File: config.mk
export PLATFORM = asap7
export DESIGN_NAME = stage_reader_flat
export DESIGN_NICKNAME = d
export VERILOG_FILES = /design/src/rtl/stage_reader_pkg.sv /design/src/rtl/stage_reader_if.sv /design/src/rtl/stage_reader_addr_bitrev.sv /design/src/rtl/stage_reader.sv /design/src/flat_wrapper.sv
export SDC_FILE = /design/constraint.sdc
export NUM_CORES = 1
export LEC_CHECK = 0
export BUFFER_PORTS_ARGS = -buffer_cell BUFx2_ASAP7_75t_R
export CAP_MARGIN = 40
export CELL_PAD_IN_SITES_DETAIL_PLACEMENT = 0
export CELL_PAD_IN_SITES_GLOBAL_PLACEMENT = 2
export CORE_MARGIN = 2
export CORE_UTILIZATION = 32
export CORNER = BC
export CTS_CLUSTER_DIAMETER = 8
export DETAILED_ROUTE_END_ITERATION = 8
export MAX_ROUTING_LAYER = M5
export PLACE_DENSITY_LB_ADDON = 0.1
export RECOVER_POWER = 50
export SETUP_SLACK_MARGIN = 2.0
export SKIP_CTS_REPAIR_TIMING = 1
export SLEW_MARGIN = 0
export SYNTH_ARGS = -nofsm -noshare
export SYNTH_HDL_FRONTEND = slang
export SYNTH_SLANG_ARGS = --single-unit
File: constraint.sdc
# times in ps, capacitances in fF
create_clock -name clk -period 160 [get_ports clk]
set_input_delay 16 -clock clk [delete_from_list [all_inputs] [get_ports clk]]
set_output_delay 16 -clock clk [all_outputs]
set_load 5 [all_outputs]
File: src/rtl/stage_reader_pkg.sv
// stage_reader_pkg: state encoding shared by the stage read engine
package stage_reader_pkg;
  typedef enum logic [1:0] {
    SR_IDLE  = 2'd0,
    SR_READ  = 2'd1,
    SR_DRAIN = 2'd2
  } sr_state_e;
endpackage

File: src/rtl/stage_reader_if.sv
// stage_reader_if: stage read ports, metadata FIFO head and output stream of the stage reader
interface stage_reader_if #(
  parameter int LOG_N  = 3,
  parameter int WIDTH  = 32,
  parameter int MWIDTH = 1
);
  logic              start;
  logic [LOG_N-1:0]  out_addr0;
  logic [LOG_N-1:0]  out_addr1;
  logic [WIDTH-1:0]  in_data0;
  logic [WIDTH-1:0]  in_data1;
  logic [MWIDTH-1:0] m_data;
  logic              m_full;
  logic              m_read;
  logic              out_ready;
  logic              out_nd;
  logic [WIDTH-1:0]  out_data;
  logic [MWIDTH-1:0] out_m;
  logic              active;
  logic              done;
  logic              error;
  modport master (
    input  start, in_data0, in_data1, m_data, m_full, out_ready,
    output out_addr0, out_addr1, m_read, out_nd, out_data, out_m, active, done, error
  );
  modport slave (
    output start, in_data0, in_data1, m_data, m_full, out_ready,
    input  out_addr0, out_addr1, m_read, out_nd, out_data, out_m, active, done, error
  );
endinterface

File: src/rtl/stage_reader_addr_bitrev.sv
// addr_bitrev: combinational bit reversal of a LOG_N-bit address
module addr_bitrev #(
  parameter int LOG_N = 3
) (
  input  logic [LOG_N-1:0] addr_i,
  output logic [LOG_N-1:0] addr_o
);
  for (genvar i = 0; i < LOG_N; i++) begin : g_rev
    assign addr_o[i] = addr_i[LOG_N-1-i];
  end
endmodule

File: src/rtl/stage_reader.sv
// stage_reader: streams one FFT stage memory as serial samples with metadata; STAGE_READER_BITREV_EN selects bit-reversed read order
module stage_reader
  import stage_reader_pkg::*;
#(
  parameter int N      = 8,
  parameter int LOG_N  = 3,
  parameter int WIDTH  = 32,
  parameter int MWIDTH = 1
) (
  input logic clk,
  input logic rst,
  stage_reader_if.master bus
);
  localparam logic [LOG_N-2:0] LAST_PAIR = (LOG_N-1)'(N/2-1);
  sr_state_e state_q, state_d;
  logic [LOG_N-2:0] k_q, k_cur;
  logic [LOG_N-1:0] addr0_q, addr1_q, addr0_d, addr1_d;
  logic [WIDTH-1:0] h0_q, h1_q;
  logic v0_q, v1_q, pend_q, settled_q, done_q, error_q;
  logic idle, tr, h_free, cap, start_ok, issue, last_tr;
  assign idle  = state_q == SR_IDLE;
  assign k_cur = idle ? '0 : k_q;
`ifdef STAGE_READER_BITREV_EN
  logic [LOG_N-1:0] rev;
  addr_bitrev #(.LOG_N(LOG_N)) u_bitrev (.addr_i({k_cur, 1'b0}), .addr_o(rev));
  assign addr0_d = rev;
  assign addr1_d = rev | LOG_N'(N/2);
`else
  assign addr0_d = {k_cur, 1'b0};
  assign addr1_d = {k_cur, 1'b1};
`endif
  // in_data keeps reflecting the held address, so a pending pair waits until both holding regs free up
  assign tr       = (v0_q | v1_q) & bus.out_ready;
  assign h_free   = ~(v0_q | v1_q) | ((v0_q ^ v1_q) & tr);
  assign cap      = pend_q & settled_q & h_free;
  assign start_ok = idle & bus.start;
  assign issue    = start_ok | ((state_q == SR_READ) & (~pend_q | cap));
  assign last_tr  = (state_q == SR_DRAIN) & ~pend_q & (v0_q ^ v1_q) & tr;
  assign state_d  = start_ok ? SR_READ
                  : ((state_q == SR_READ) && issue && (k_q == LAST_PAIR)) ? SR_DRAIN
                  : last_tr ? SR_IDLE
                  : state_q;
  always_ff @(posedge clk or posedge rst)
    if (rst) begin
      state_q   <= SR_IDLE;
      k_q       <= '0;
      addr0_q   <= '0;
      addr1_q   <= '0;
      h0_q      <= '0;
      h1_q      <= '0;
      v0_q      <= 1'b0;
      v1_q      <= 1'b0;
      pend_q    <= 1'b0;
      settled_q <= 1'b0;
      done_q    <= 1'b0;
      error_q   <= 1'b0;
    end else begin
      state_q <= state_d;
      if (issue) begin
        k_q     <= k_cur + (LOG_N-1)'(1);
        addr0_q <= addr0_d;
        addr1_q <= addr1_d;
      end
      pend_q    <= issue | (pend_q & ~cap);
      settled_q <= ~issue;
      if (cap) begin
        h0_q <= bus.in_data0;
        h1_q <= bus.in_data1;
        v0_q <= 1'b1;
        v1_q <= 1'b1;
      end else if (tr) begin
        v0_q <= 1'b0;
        v1_q <= v0_q & v1_q;
      end
      done_q  <= last_tr;
      error_q <= error_q | (tr & ~bus.m_full) | (bus.start & ~idle & ~last_tr);
    end
  assign bus.out_addr0 = addr0_q;
  assign bus.out_addr1 = addr1_q;
  assign bus.out_nd    = v0_q | v1_q;
  assign bus.out_data  = v0_q ? h0_q : h1_q;
  assign bus.out_m     = bus.out_nd ? bus.m_data : {MWIDTH{1'b0}};
  assign bus.m_read    = tr & bus.m_full;
  assign bus.active    = ~idle;
  assign bus.done      = done_q;
  assign bus.error     = error_q;
endmodule
File: src/flat_wrapper.sv
// flat-port wrapper written by rule: the top's interface ports become plain ports
module stage_reader_flat import stage_reader_pkg::*;
#(
  parameter int N      = 8,
  parameter int LOG_N  = 3,
  parameter int WIDTH  = 32,
  parameter int MWIDTH = 1
)
  (clk, rst, bus_start, bus_in_data0, bus_in_data1, bus_m_data, bus_m_full, bus_out_ready, bus_out_addr0, bus_out_addr1, bus_m_read, bus_out_nd, bus_out_data, bus_out_m, bus_active, bus_done, bus_error);
  stage_reader_if #(.LOG_N(LOG_N), .WIDTH(WIDTH), .MWIDTH(MWIDTH)) bus_i ();
  input logic clk;
  input logic rst;
  input wire logic [$bits(bus_i.start)-1:0] bus_start;
  input wire logic [$bits(bus_i.in_data0)-1:0] bus_in_data0;
  input wire logic [$bits(bus_i.in_data1)-1:0] bus_in_data1;
  input wire logic [$bits(bus_i.m_data)-1:0] bus_m_data;
  input wire logic [$bits(bus_i.m_full)-1:0] bus_m_full;
  input wire logic [$bits(bus_i.out_ready)-1:0] bus_out_ready;
  output wire logic [$bits(bus_i.out_addr0)-1:0] bus_out_addr0;
  output wire logic [$bits(bus_i.out_addr1)-1:0] bus_out_addr1;
  output wire logic [$bits(bus_i.m_read)-1:0] bus_m_read;
  output wire logic [$bits(bus_i.out_nd)-1:0] bus_out_nd;
  output wire logic [$bits(bus_i.out_data)-1:0] bus_out_data;
  output wire logic [$bits(bus_i.out_m)-1:0] bus_out_m;
  output wire logic [$bits(bus_i.active)-1:0] bus_active;
  output wire logic [$bits(bus_i.done)-1:0] bus_done;
  output wire logic [$bits(bus_i.error)-1:0] bus_error;
  assign bus_i.start = bus_start;
  assign bus_i.in_data0 = bus_in_data0;
  assign bus_i.in_data1 = bus_in_data1;
  assign bus_i.m_data = bus_m_data;
  assign bus_i.m_full = bus_m_full;
  assign bus_i.out_ready = bus_out_ready;
  assign bus_out_addr0 = bus_i.out_addr0;
  assign bus_out_addr1 = bus_i.out_addr1;
  assign bus_m_read = bus_i.m_read;
  assign bus_out_nd = bus_i.out_nd;
  assign bus_out_data = bus_i.out_data;
  assign bus_out_m = bus_i.out_m;
  assign bus_active = bus_i.active;
  assign bus_done = bus_i.done;
  assign bus_error = bus_i.error;
  stage_reader #(.N(N), .LOG_N(LOG_N), .WIDTH(WIDTH), .MWIDTH(MWIDTH)) u_core (.clk(clk), .rst(rst), .bus(bus_i));
endmodule
==> flow_metrics.tcl, run 1 <==
set metrics [dict create \
    ios 114 \
    whs_ps 5.06 \
    areaGrowthSynthToFinish_pct 55.4 \
    grt_overflow 0 \
    crit_type "reg2out" \
    min_from "bus_start" \
    num_vias 4690 \
    dpl-instance-area_um2 70.8 \
    numCtsBuffers 9 \
    finalCriticalPeriod_ps 203 \
    holdPathEnd "u_core.state_q[0]" \
    place_ws_ps -3.64 \
    grt_max_degree 36 \
    wirelength_um 1450 \
    gp_routability_congestion 0.557 \
    wirelength_m2_um 613 \
    rr_endpoint "u_core.h0_q[10]" \
    r2r-start "u_core.v0_q" \
    max-slew-margin-rel_pct 62.3 \
    postLayoutCellArea_um2 88.7 \
    crit_chain "BUFx6f > BUFx4f > NAND2x1 > OA21x2 > BUFx2" \
    r2r_slack_ps -31 \
    htreeDepth 3 \
    antenna_cells 0 \
    clock_path_buffers 2 \
    status "finished, violations left" \
    pwr-share-seq_pct 28.5 \
    critPathCaptureType "output pin" \
    hpwl_um 954 \
    drv_slew 0 \
    drtIter0Drc 45 \
    power_w 0.00552 \
    switching_share_pct 39.4 \
    intPower_w 0.00335 \
    cts_tree "built" \
    finalCritPeriodShare_pct 127 \
    synthTopCellsByArea "DFFASRHQNx1 (51%), OA21x2 (17%), NAND2x1 (15%)" \
    max_stage_delay_ps 47 \
    worstPathArrival_ps 187 \
    ys_ff_latch 77 \
    wl_per_cell_um 1.72 \
    route.m4.wl_um 114 \
    grt_use_total_pct 6.63 \
    leakagePower_nw 50.1 \
    std_cell_rows 48 \
    max_freq_mhz 4930 \
    rsz0062_at_grt "true" \
    worstRegToRegCells 7 \
    clk-insertion-delay-late_ps 47 \
    synth_cell_types 29 \
    power_switching_w 0.00218 \
    clk_pin_slew_worst_paths_ps 18 \
    synth_cells 380 \
    die-area_um2 301 \
    setup_viol 110 \
    worstHoldPathCells 4 \
    grt_pass1_vias 3615 \
    portBuffers 112 \
    grt_first_pass_wirelength_um 1940 \
    cp_slowest_cell "DFFASRHQNx1" \
    syn_area_per_cell_um2 0.150 \
    nets 812 \
    initial_utilization_pct 33.2 \
    crit_path_start_kind "flop" \
    antenna_left 0 \
    routed.top_layer "M5" \
    layout-drive-gt1-share_pct 58.6 \
    final_hold_viol_count 0 \
    crit_buf_inv 3 \
    synth_area_um2 57.1 \
    pwr-share-clk_pct 9.3 \
    path_max_fanout 9 \
    first_pass_iters 4 \
    max_cap_violations 0 \
    ir_drop_uv 11900 \
    root_buffer "BUFx4" \
    yosys_warnings 1 \
    p_comb_share_pct 62.2 \
    yosys.area.top_type "DFFASRHQNx1" \
    core_um2 172 \
    cpLargestDelayFamily "buffers and inverters" \
    fp.dieH_um 17.4 \
    via_per_inst 5.57 \
    die_x_um 17.4 \
    violations "setup timing" \
    worst_pin_slew_ps 121 \
    critPathRequiredTime_ps 144 \
    fin_skew_ps 2.74 \
    clock-sinks 77 \
    hp-class "in2reg" \
    timing.final.ws_setup_ps -43.0 \
    routed-wl-m3_um 632 \
    powerDensity_mw_per_mm2 62200 \
    ys_seq_area_share_pct 51.1 \
    drc_errors 0 \
    yosysTopAreaCellShare_pct 51.1 \
]
per-stage QoR:
step                      util [%]  instances  TNS [ps]
final                         51.5        842     -3095
after global routing          51.5        842     -3841
after CTS                     42.2        677     -1894
after detailed placement      41.1        662     -53.4
after global placement        41.1        662     -40.0
after floorplan                  -        456      -330
placed cells by master (no fill, tap or decap), drive strengths merged:
| cell | count |
|---|---|
| AND2 | 3 |
| AND3 | 4 |
| AND4 | 1 |
| AND5 | 1 |
| AO21 | 6 |
| AO22 | 1 |
| AO221 | 2 |
| AOI21 | 1 |
| AOI211 | 1 |
| AOI221 | 1 |
| BUF | 314 |
| DFFASRHQN | 77 |
| INV | 46 |
| MAJ | 1 |
| NAND2 | 101 |
| NAND3 | 4 |
| NOR2 | 2 |
| OA21 | 96 |
| OA211 | 1 |
| OAI21 | 2 |
| OR3 | 1 |
| OR5 | 1 |
| TIEHI | 77 |
| TIELO | 1 |
| XOR2 | 1 |
state kept, by name, indices dropped and copies added (netlist names):
signal	count
u_core.h0_q	32
u_core.v1_q	1
u_core.bus.error	1
u_core.state_q	2
u_core.k_q	2
u_core.h1_q	32
u_core.v0_q	1
u_core.bus.done	1
u_core.bus.out_addr1	3
u_core.pend_q	1
u_core.settled_q	1
final cells by class:
class / count / area, µm²
tap: 96 / 2.80
tie: 78 / 3.41
clock buffer: 15 / 1.78
inverter: 46 / 2.01
multi-input combinational: 231 / 24.3
sequential: 77 / 29.2
timing repair buffer: 299 / 25.2
fill: 1004 / 83.4
routing by layer:
metal  track usage, %  vias to the layer above
M7                  -                        -
M3               8.51                      175
M5               2.73                        0
M2               11.0                     2596
M6                  -                        0
M4               3.17                       70
M1                  -                     1849
power groups by stage:
stage / logic, W / clock network (W) / registers, W
floorplan: 0.00239 / 0 / 0.00155
global placement: 0.00274 / 0 / 0.00157
detailed placement: 0.00275 / 0 / 0.00158
CTS: 0.00276 / 0.000525 / 0.00156
global route: 0.00358 / 0.000547 / 0.00160
finish: 0.00343 / 0.000515 / 0.00157
worst min-delay path, cell delays in order:
cell	delay (ps)
BUFx2	10
BUFx2	13
AO21x1	13
AND2x2	13
synthesized netlist by cell type (all sizes together):
cell type,instances
TIELO,1
AO21,6
AND5,1
OR5,1
NAND3,1
BUF,27
AND3,4
AOI21,1
NOR2,2
MAJ,1
DFFASRHQN,77
OR3,1
OAI21,2
AO22,1
OA211,1
AND2,3
NAND2,101
OA21,96
TIEHI,1
AO221,2
AOI221,1
AND4,1
INV,46
XOR2,1
AOI211,1
how the worst max path moves through the flow:
stage                        to  cells after the start         from  slack, ps
6_report        bus_out_data[0]                      5  u_core.v0_q        -43
5_1_grt         bus_out_data[8]                      5  u_core.v0_q        -51
4_1_cts        bus_out_data[26]                      5  u_core.v0_q        -53
3_5_place_dp    u_core.h0_q[22]                      4  u_core.v0_q         -4
3_3_place_gp    u_core.h0_q[23]                      4  u_core.v0_q         -3
2_1_floorplan    u_core.h1_q[0]                      6  u_core.v1_q         -6
cell families after synthesis:
group,synth area share (%)
and+or+nand+nor,18.4
AOI/OAI and AO/OA,20.3
DFF,51.1
buffers and inverters,9.47
other,0.153
xor gates and xnor gates,0.306
adders and majority gates,0.230
(Power assumes the default switching activity.)
==> run 2: changes to the inputs <==
--- a/config.mk
+++ b/config.mk
@@ -5,12 +5,13 @@
 export SDC_FILE = /design/constraint.sdc
 export NUM_CORES = 1
 export LEC_CHECK = 0
+export ABC_AREA = 1
 export BUFFER_PORTS_ARGS = -buffer_cell BUFx2_ASAP7_75t_R
 export CAP_MARGIN = 40
 export CELL_PAD_IN_SITES_DETAIL_PLACEMENT = 0
 export CELL_PAD_IN_SITES_GLOBAL_PLACEMENT = 2
 export CORE_MARGIN = 2
-export CORE_UTILIZATION = 32
+export CORE_UTILIZATION = 31
 export CORNER = BC
 export CTS_CLUSTER_DIAMETER = 8
 export DETAILED_ROUTE_END_ITERATION = 8
==> flow_metrics.tcl, run 2 <==
set metrics [dict create \
    status "finished, violations left" \
    violations "setup timing" \
    wirelength_m2_um 621 \
    fin_skew_ps 2.36 \
    synthTopCellsByCount "AO21x1 (78), DFFASRHQNx1 (77), NOR2x1 (70)" \
    worstPathArrival_ps 189 \
    num_vias 4798 \
    min_from "bus_in_data1[5]" \
    finalCritPeriodShare_pct 128 \
    syn_area_per_cell_um2 0.142 \
    nets 817 \
    first_pass_iters 2 \
    ir_drop_uv 4120 \
    antenna_cells 0 \
    max_cap_violations 0 \
    finalCriticalPeriod_ps 205 \
    clk_pin_slew_worst_paths_ps 17 \
    core_um2 172 \
    wirelength_um 1570 \
    drtIter0Drc 100 \
    route.m4.wl_um 129 \
    timing.final.ws_setup_ps -44.7 \
    max_freq_mhz 4890 \
    ys_seq_area_share_pct 52.6 \
    place_ws_ps -9.25 \
    clk-insertion-delay-late_ps 47 \
    fp.dieH_um 17.4 \
    powerDensity_mw_per_mm2 12400 \
    synth_top_flop_cell "DFFASRHQNx1" \
    grt_pass1_vias 3899 \
    synth_cell_types 24 \
    postLayoutCellArea_um2 89.6 \
    crit_path_start "u_core.v0_q" \
    via_per_inst 5.67 \
    grt_first_pass_wirelength_um 2080 \
    synthTopCellsByArea "DFFASRHQNx1 (53%), AO21x1 (12%), NOR2x1 (11%)" \
    yosys.area.top_type "DFFASRHQNx1" \
    rsz0062_at_grt "true" \
    wl_per_cell_um 1.85 \
    final_hold_viol_count 0 \
    htreeDepth 3 \
    setup_viol 107 \
    antenna_left 0 \
    areaGrowthSynthToFinish_pct 61.5 \
    die_x_um 17.4 \
    cp_slowest_cell "DFFASRHQNx1" \
    placed_cells 669 \
    worstHoldPathCells 4 \
    crit_path_start_kind "flop" \
    numCtsBuffers 9 \
    max_stage_delay_ps 55 \
    path_max_fanout 8 \
    grt_use_total_pct 7.16 \
    worstRegToRegCells 8 \
    root_buffer "BUFx4" \
    layout-drive-gt1-share_pct 51.2 \
    r2r-start "u_core.v0_q" \
    initial_utilization_pct 32.2 \
    clock_path_buffers 2 \
    ios 114 \
    crit_type "reg2out" \
    hp-class "in2reg" \
    final_cell_mix "BUFx2 (222), AO21x1 (78), DFFASRHQNx1 (77), TIEHIx1 (77), INVx1 (48)" \
    grt_max_degree 33 \
    cts_tree "built" \
    whs_ps 1.27 \
    fin_cells 846 \
    worst_pin_slew_ps 138 \
    critPathCaptureType "output pin" \
    synth_area_um2 55.5 \
    critPathRequiredTime_ps 144 \
    holdPathEnd "u_core.h1_q[5]" \
    die-area_um2 302 \
    hpwl_um 1030 \
    clock-sinks 77 \
    yosys_warnings 1 \
    yosysTopAreaCellShare_pct 52.6 \
    routed-wl-m3_um 718 \
    synth.most_common_cell "AO21x1" \
    dpl-instance-area_um2 69.6 \
    max-slew-margin-rel_pct 56.8 \
    synth_cells 392 \
    final_common_cell "BUFx2" \
    portBuffers 112 \
    tns_ps -3497 \
    drv_slew 0 \
    drc_errors 0 \
    ys_ff_latch 77 \
    std_cell_rows 48 \
    crit_chain "BUFx6f > BUFx12f > NOR2x1 > AO21x1 > BUFx3" \
    rr_endpoint "u_core.bus.out_addr1[2]" \
    leakagePower_nw 62.6 \
    r2r_slack_ps -34 \
    grt_overflow 0 \
    gp_routability_congestion 0.592 \
    synthArstFlopShare_pct 100 \
]
[run 2: power by group]
part	internal (W)	switching (W)	leakage [nW]	total, W
combinational	0.0000830	0.0000617	52.5	0.000145
clock	0.000223	0.000242	1.20	0.000465
sequential	0.000505	0	8.86	0.000505
[run 2: how the worst max path moves through the flow]
stage,endpoint,slack [ps],depth (start not counted)
global route,bus_out_data[14],-53,5
detailed placement,u_core.h0_q[15],-9,6
finish,bus_out_data[14],-45,5
floorplan,u_core.h0_q[18],-11,7
CTS,bus_out_data[13],-59,5
global placement,u_core.h0_q[14],-6,6
[run 2: cell families after synthesis]
group                    Yosys count  synth area share [%]
AO/OA/AOI/OAI                    109                  18.2
XOR/XNOR                           1                 0.289
adder cells (fa/ha/maj)            1                 0.236
buffers and inverters             78                  8.59
flip-flops                        77                  52.6
other                              2                 0.158
AND/OR/NAND/NOR                  124                  19.9
[run 2: critical path: cells and delay by family, from the launching register on]
kind                   cells  cell delay (ps)
AO/OA/AOI/OAI              1               17
buffers and inverters      3               56
flip-flops                 1               55
AND/OR/NAND/NOR            1                9
[run 2: area by class of cell]
| cell class | instances | area [µm²] |
|---|---|---|
| Sequential cell | 77 | 29.2 |
| Timing Repair inverter | 1 | 0.117 |
| Clock buffer | 13 | 1.47 |
| Tap cell | 96 | 2.80 |
| Multi-Input combinational cell | 235 | 23.9 |
| Timing Repair Buffer | 294 | 26.3 |
| Clock inverter | 1 | 0.0729 |
| Tie cell | 78 | 3.41 |
| Fill cell | 976 | 82.5 |
| Inverter | 51 | 2.33 |
[run 2: routing by layer]
layer	part of all wire (%)	track usage, %	up-vias
M1	-	-	1876
M2	40	11.7	2615
M3	46	9.61	235
M4	8.2	2.68	72
M5	6.3	3.31	0
M6	0	-	0
M7	0	-	-
[run 2: per-stage QoR]
stage               total power (W)  utilization (%)
CTS                         0.00106             41.3
floorplan                  0.000553                -
detailed placement         0.000596             40.4
global route                0.00115             52.1
finish                      0.00111             52.1
global placement           0.000596             40.4
==> run 3: changes to the inputs <==
--- a/config.mk
+++ b/config.mk
@@ -10,7 +10,7 @@
 export CAP_MARGIN = 40
 export CELL_PAD_IN_SITES_DETAIL_PLACEMENT = 0
 export CELL_PAD_IN_SITES_GLOBAL_PLACEMENT = 2
-export CORE_MARGIN = 2
+export CORE_MARGIN = 1
 export CORE_UTILIZATION = 31
 export CORNER = BC
 export CTS_CLUSTER_DIAMETER = 8
==> flow_metrics.tcl, run 3 (same netlist as run 2, synthesis figures left out) <==
set metrics [dict create \
    status "finished, violations left" \
    violations "setup timing" \
    max-slew-margin-rel_pct 54.0 \
    final_cell_mix "BUFx2 (213), AO21x1 (78), DFFASRHQNx1 (77), TIEHIx1 (77), NOR2x1 (64)" \
    leakagePower_nw 56.7 \
    final_hold_viol_count 0 \
    p_comb_share_pct 12.4 \
    pwr-share-clk_pct 45.5 \
    critPathRequiredTime_ps 194 \
    power_w 0.00120 \
    switching_share_pct 27.8 \
    path_max_fanout 6 \
    final_common_cell "BUFx2" \
    cp_slowest_cell "DFFASRHQNx1" \
    max_freq_mhz 4850 \
    critPathMostFrequentCell "BUFx3" \
    clock-sinks 77 \
    root_buffer "BUFx4" \
    place_ws_ps -14.5 \
    grt_use_total_pct 8.69 \
    ir_drop_uv 3930 \
    min_from "bus_in_data1[26]" \
    hpwl_um 902 \
    setup_viol 107 \
    layout-drive-gt1-share_pct 47.2 \
    fin_cells 850 \
    cp_num_cells 8 \
    fin_skew_ps 2.23 \
    tns_ps -4291 \
    drc_errors 0 \
    max_cap_violations 0 \
    nets 817 \
    die-area_um2 237 \
    max_stage_delay_ps 56 \
    initial_utilization_pct 31.5 \
    drv_slew 0 \
    cts_tree "built" \
    antenna_left 0 \
    hp-class "in2reg" \
    clk_pin_slew_worst_paths_ps 18 \
    grt_pass1_vias 4014 \
    crit_chain "BUFx3 > BUFx3 > MAJx2 > NAND2x2 > INVx5 > BUFx6f > NOR2x1 > AO21x2" \
    numCtsBuffers 9 \
    worstRegToRegCells 8 \
    r2r_slack_ps -46 \
    grt_max_degree 35 \
    ios 114 \
    wirelength_um 1410 \
    portBuffers 112 \
    crit_type "reg2reg" \
    placed_cells 675 \
    dpl-instance-area_um2 70.0 \
    critPathCaptureType "flop" \
    fp.dieH_um 15.4 \
    finalCriticalPeriod_ps 206 \
    timing.final.ws_setup_ps -46.3 \
    finalCritPeriodShare_pct 129 \
    core_um2 176 \
    num_vias 4698 \
    powerDensity_mw_per_mm2 13800 \
    postLayoutCellArea_um2 86.7 \
    drtIter0Drc 114 \
    holdPathEnd "u_core.h1_q[26]" \
    std_cell_rows 49 \
    power_switching_w 0.000333 \
    rsz0062_at_grt "true" \
    crit_path_start_kind "flop" \
    clock_path_buffers 2 \
    grt_first_pass_wirelength_um 1960 \
    htreeDepth 3 \
    rr_endpoint "u_core.h0_q[17]" \
    antenna_cells 0 \
    first_pass_iters 3 \
    worstPathArrival_ps 240 \
    die_x_um 15.4 \
    wl_per_cell_um 1.66 \
    r2r-start "u_core.v0_q" \
    grt_overflow 0 \
    crit_path_start "u_core.v0_q" \
    crit_buf_inv 4 \
    areaGrowthSynthToFinish_pct 56.3 \
    pwr-share-seq_pct 42.1 \
    intPower_w 0.000863 \
    gp_routability_congestion 0.573 \
    worstHoldPathCells 4 \
    worst_pin_slew_ps 147 \
    clk-insertion-delay-late_ps 47 \
    via_per_inst 5.53 \
    cpLargestDelayFamily "buffers and inverters" \
]
==> run 3: cell types whose count changed in the layout (fill, tap and decap cells not counted), sizes merged <==
| cell | previous run | this run |
|---|---|---|
| BUF | 307 | 306 |
| INV | 53 | 56 |
==> run 3: power groups by stage <==
stage,sequential [W],combinational [W],clock [W]
final,0.000504,0.000148,0.000545
after detailed placement,0.000519,0.0000779,0
after global placement,0.000519,0.0000786,0
after floorplan,0.000522,0.0000307,0
after CTS,0.000503,0.0000782,0.000556
after global routing,0.000503,0.000157,0.000577
==> run 3: per-layer routing <==
metal / routed length (µm) / global-route usage (%) / up-vias
M1: - / - / 1878
M2: 583 / 15.3 / 2540
M3: 666 / 12.3 / 199
M4: 86 / 2.13 / 81
M5: 71 / 3.31 / 0
M6: 0 / - / 0
M7: 0 / - / -
==> run 3: cell type report <==
cell class,count,area (µm²)
tap,98,2.86
timing repair inverter,1,0.0583
sequential,77,29.2
clock inverter,4,0.321
multi-input combinational,235,22.0
tie,78,3.41
fill,1036,89.7
timing repair buffer,294,24.8
clock buffer,12,1.62
inverter,51,2.42
==> run 3: worst max path at each step <==
stage | slack, ps | endpoint
5_1_grt | -52 | u_core.h0_q[15]
6_report | -46 | u_core.h0_q[17]
2_1_floorplan | -11 | u_core.h0_q[18]
4_1_cts | -69 | bus_out_data[21]
3_5_place_dp | -14 | bus_out_data[21]
3_3_place_gp | -12 | bus_out_data[22]
==> run 3: worst register-to-register path: cells and delay by family, from the launching register on <==
family                     cells  stage delay (ps)
buffers and inverters          4               74
DFF                            1               56
and+or+nand+nor                2               27
adders and majority gates      1               25
AOI/OAI and AO/OA              1               13
==> run 3: per-stage QoR <==
step	util, %	hold slack, ps
global placement	39.7	30.9
floorplan	-	18.9
global route	49.2	0.0104
detailed placement	39.7	31.0
finish	49.2	1.48
CTS	40.8	-23.6
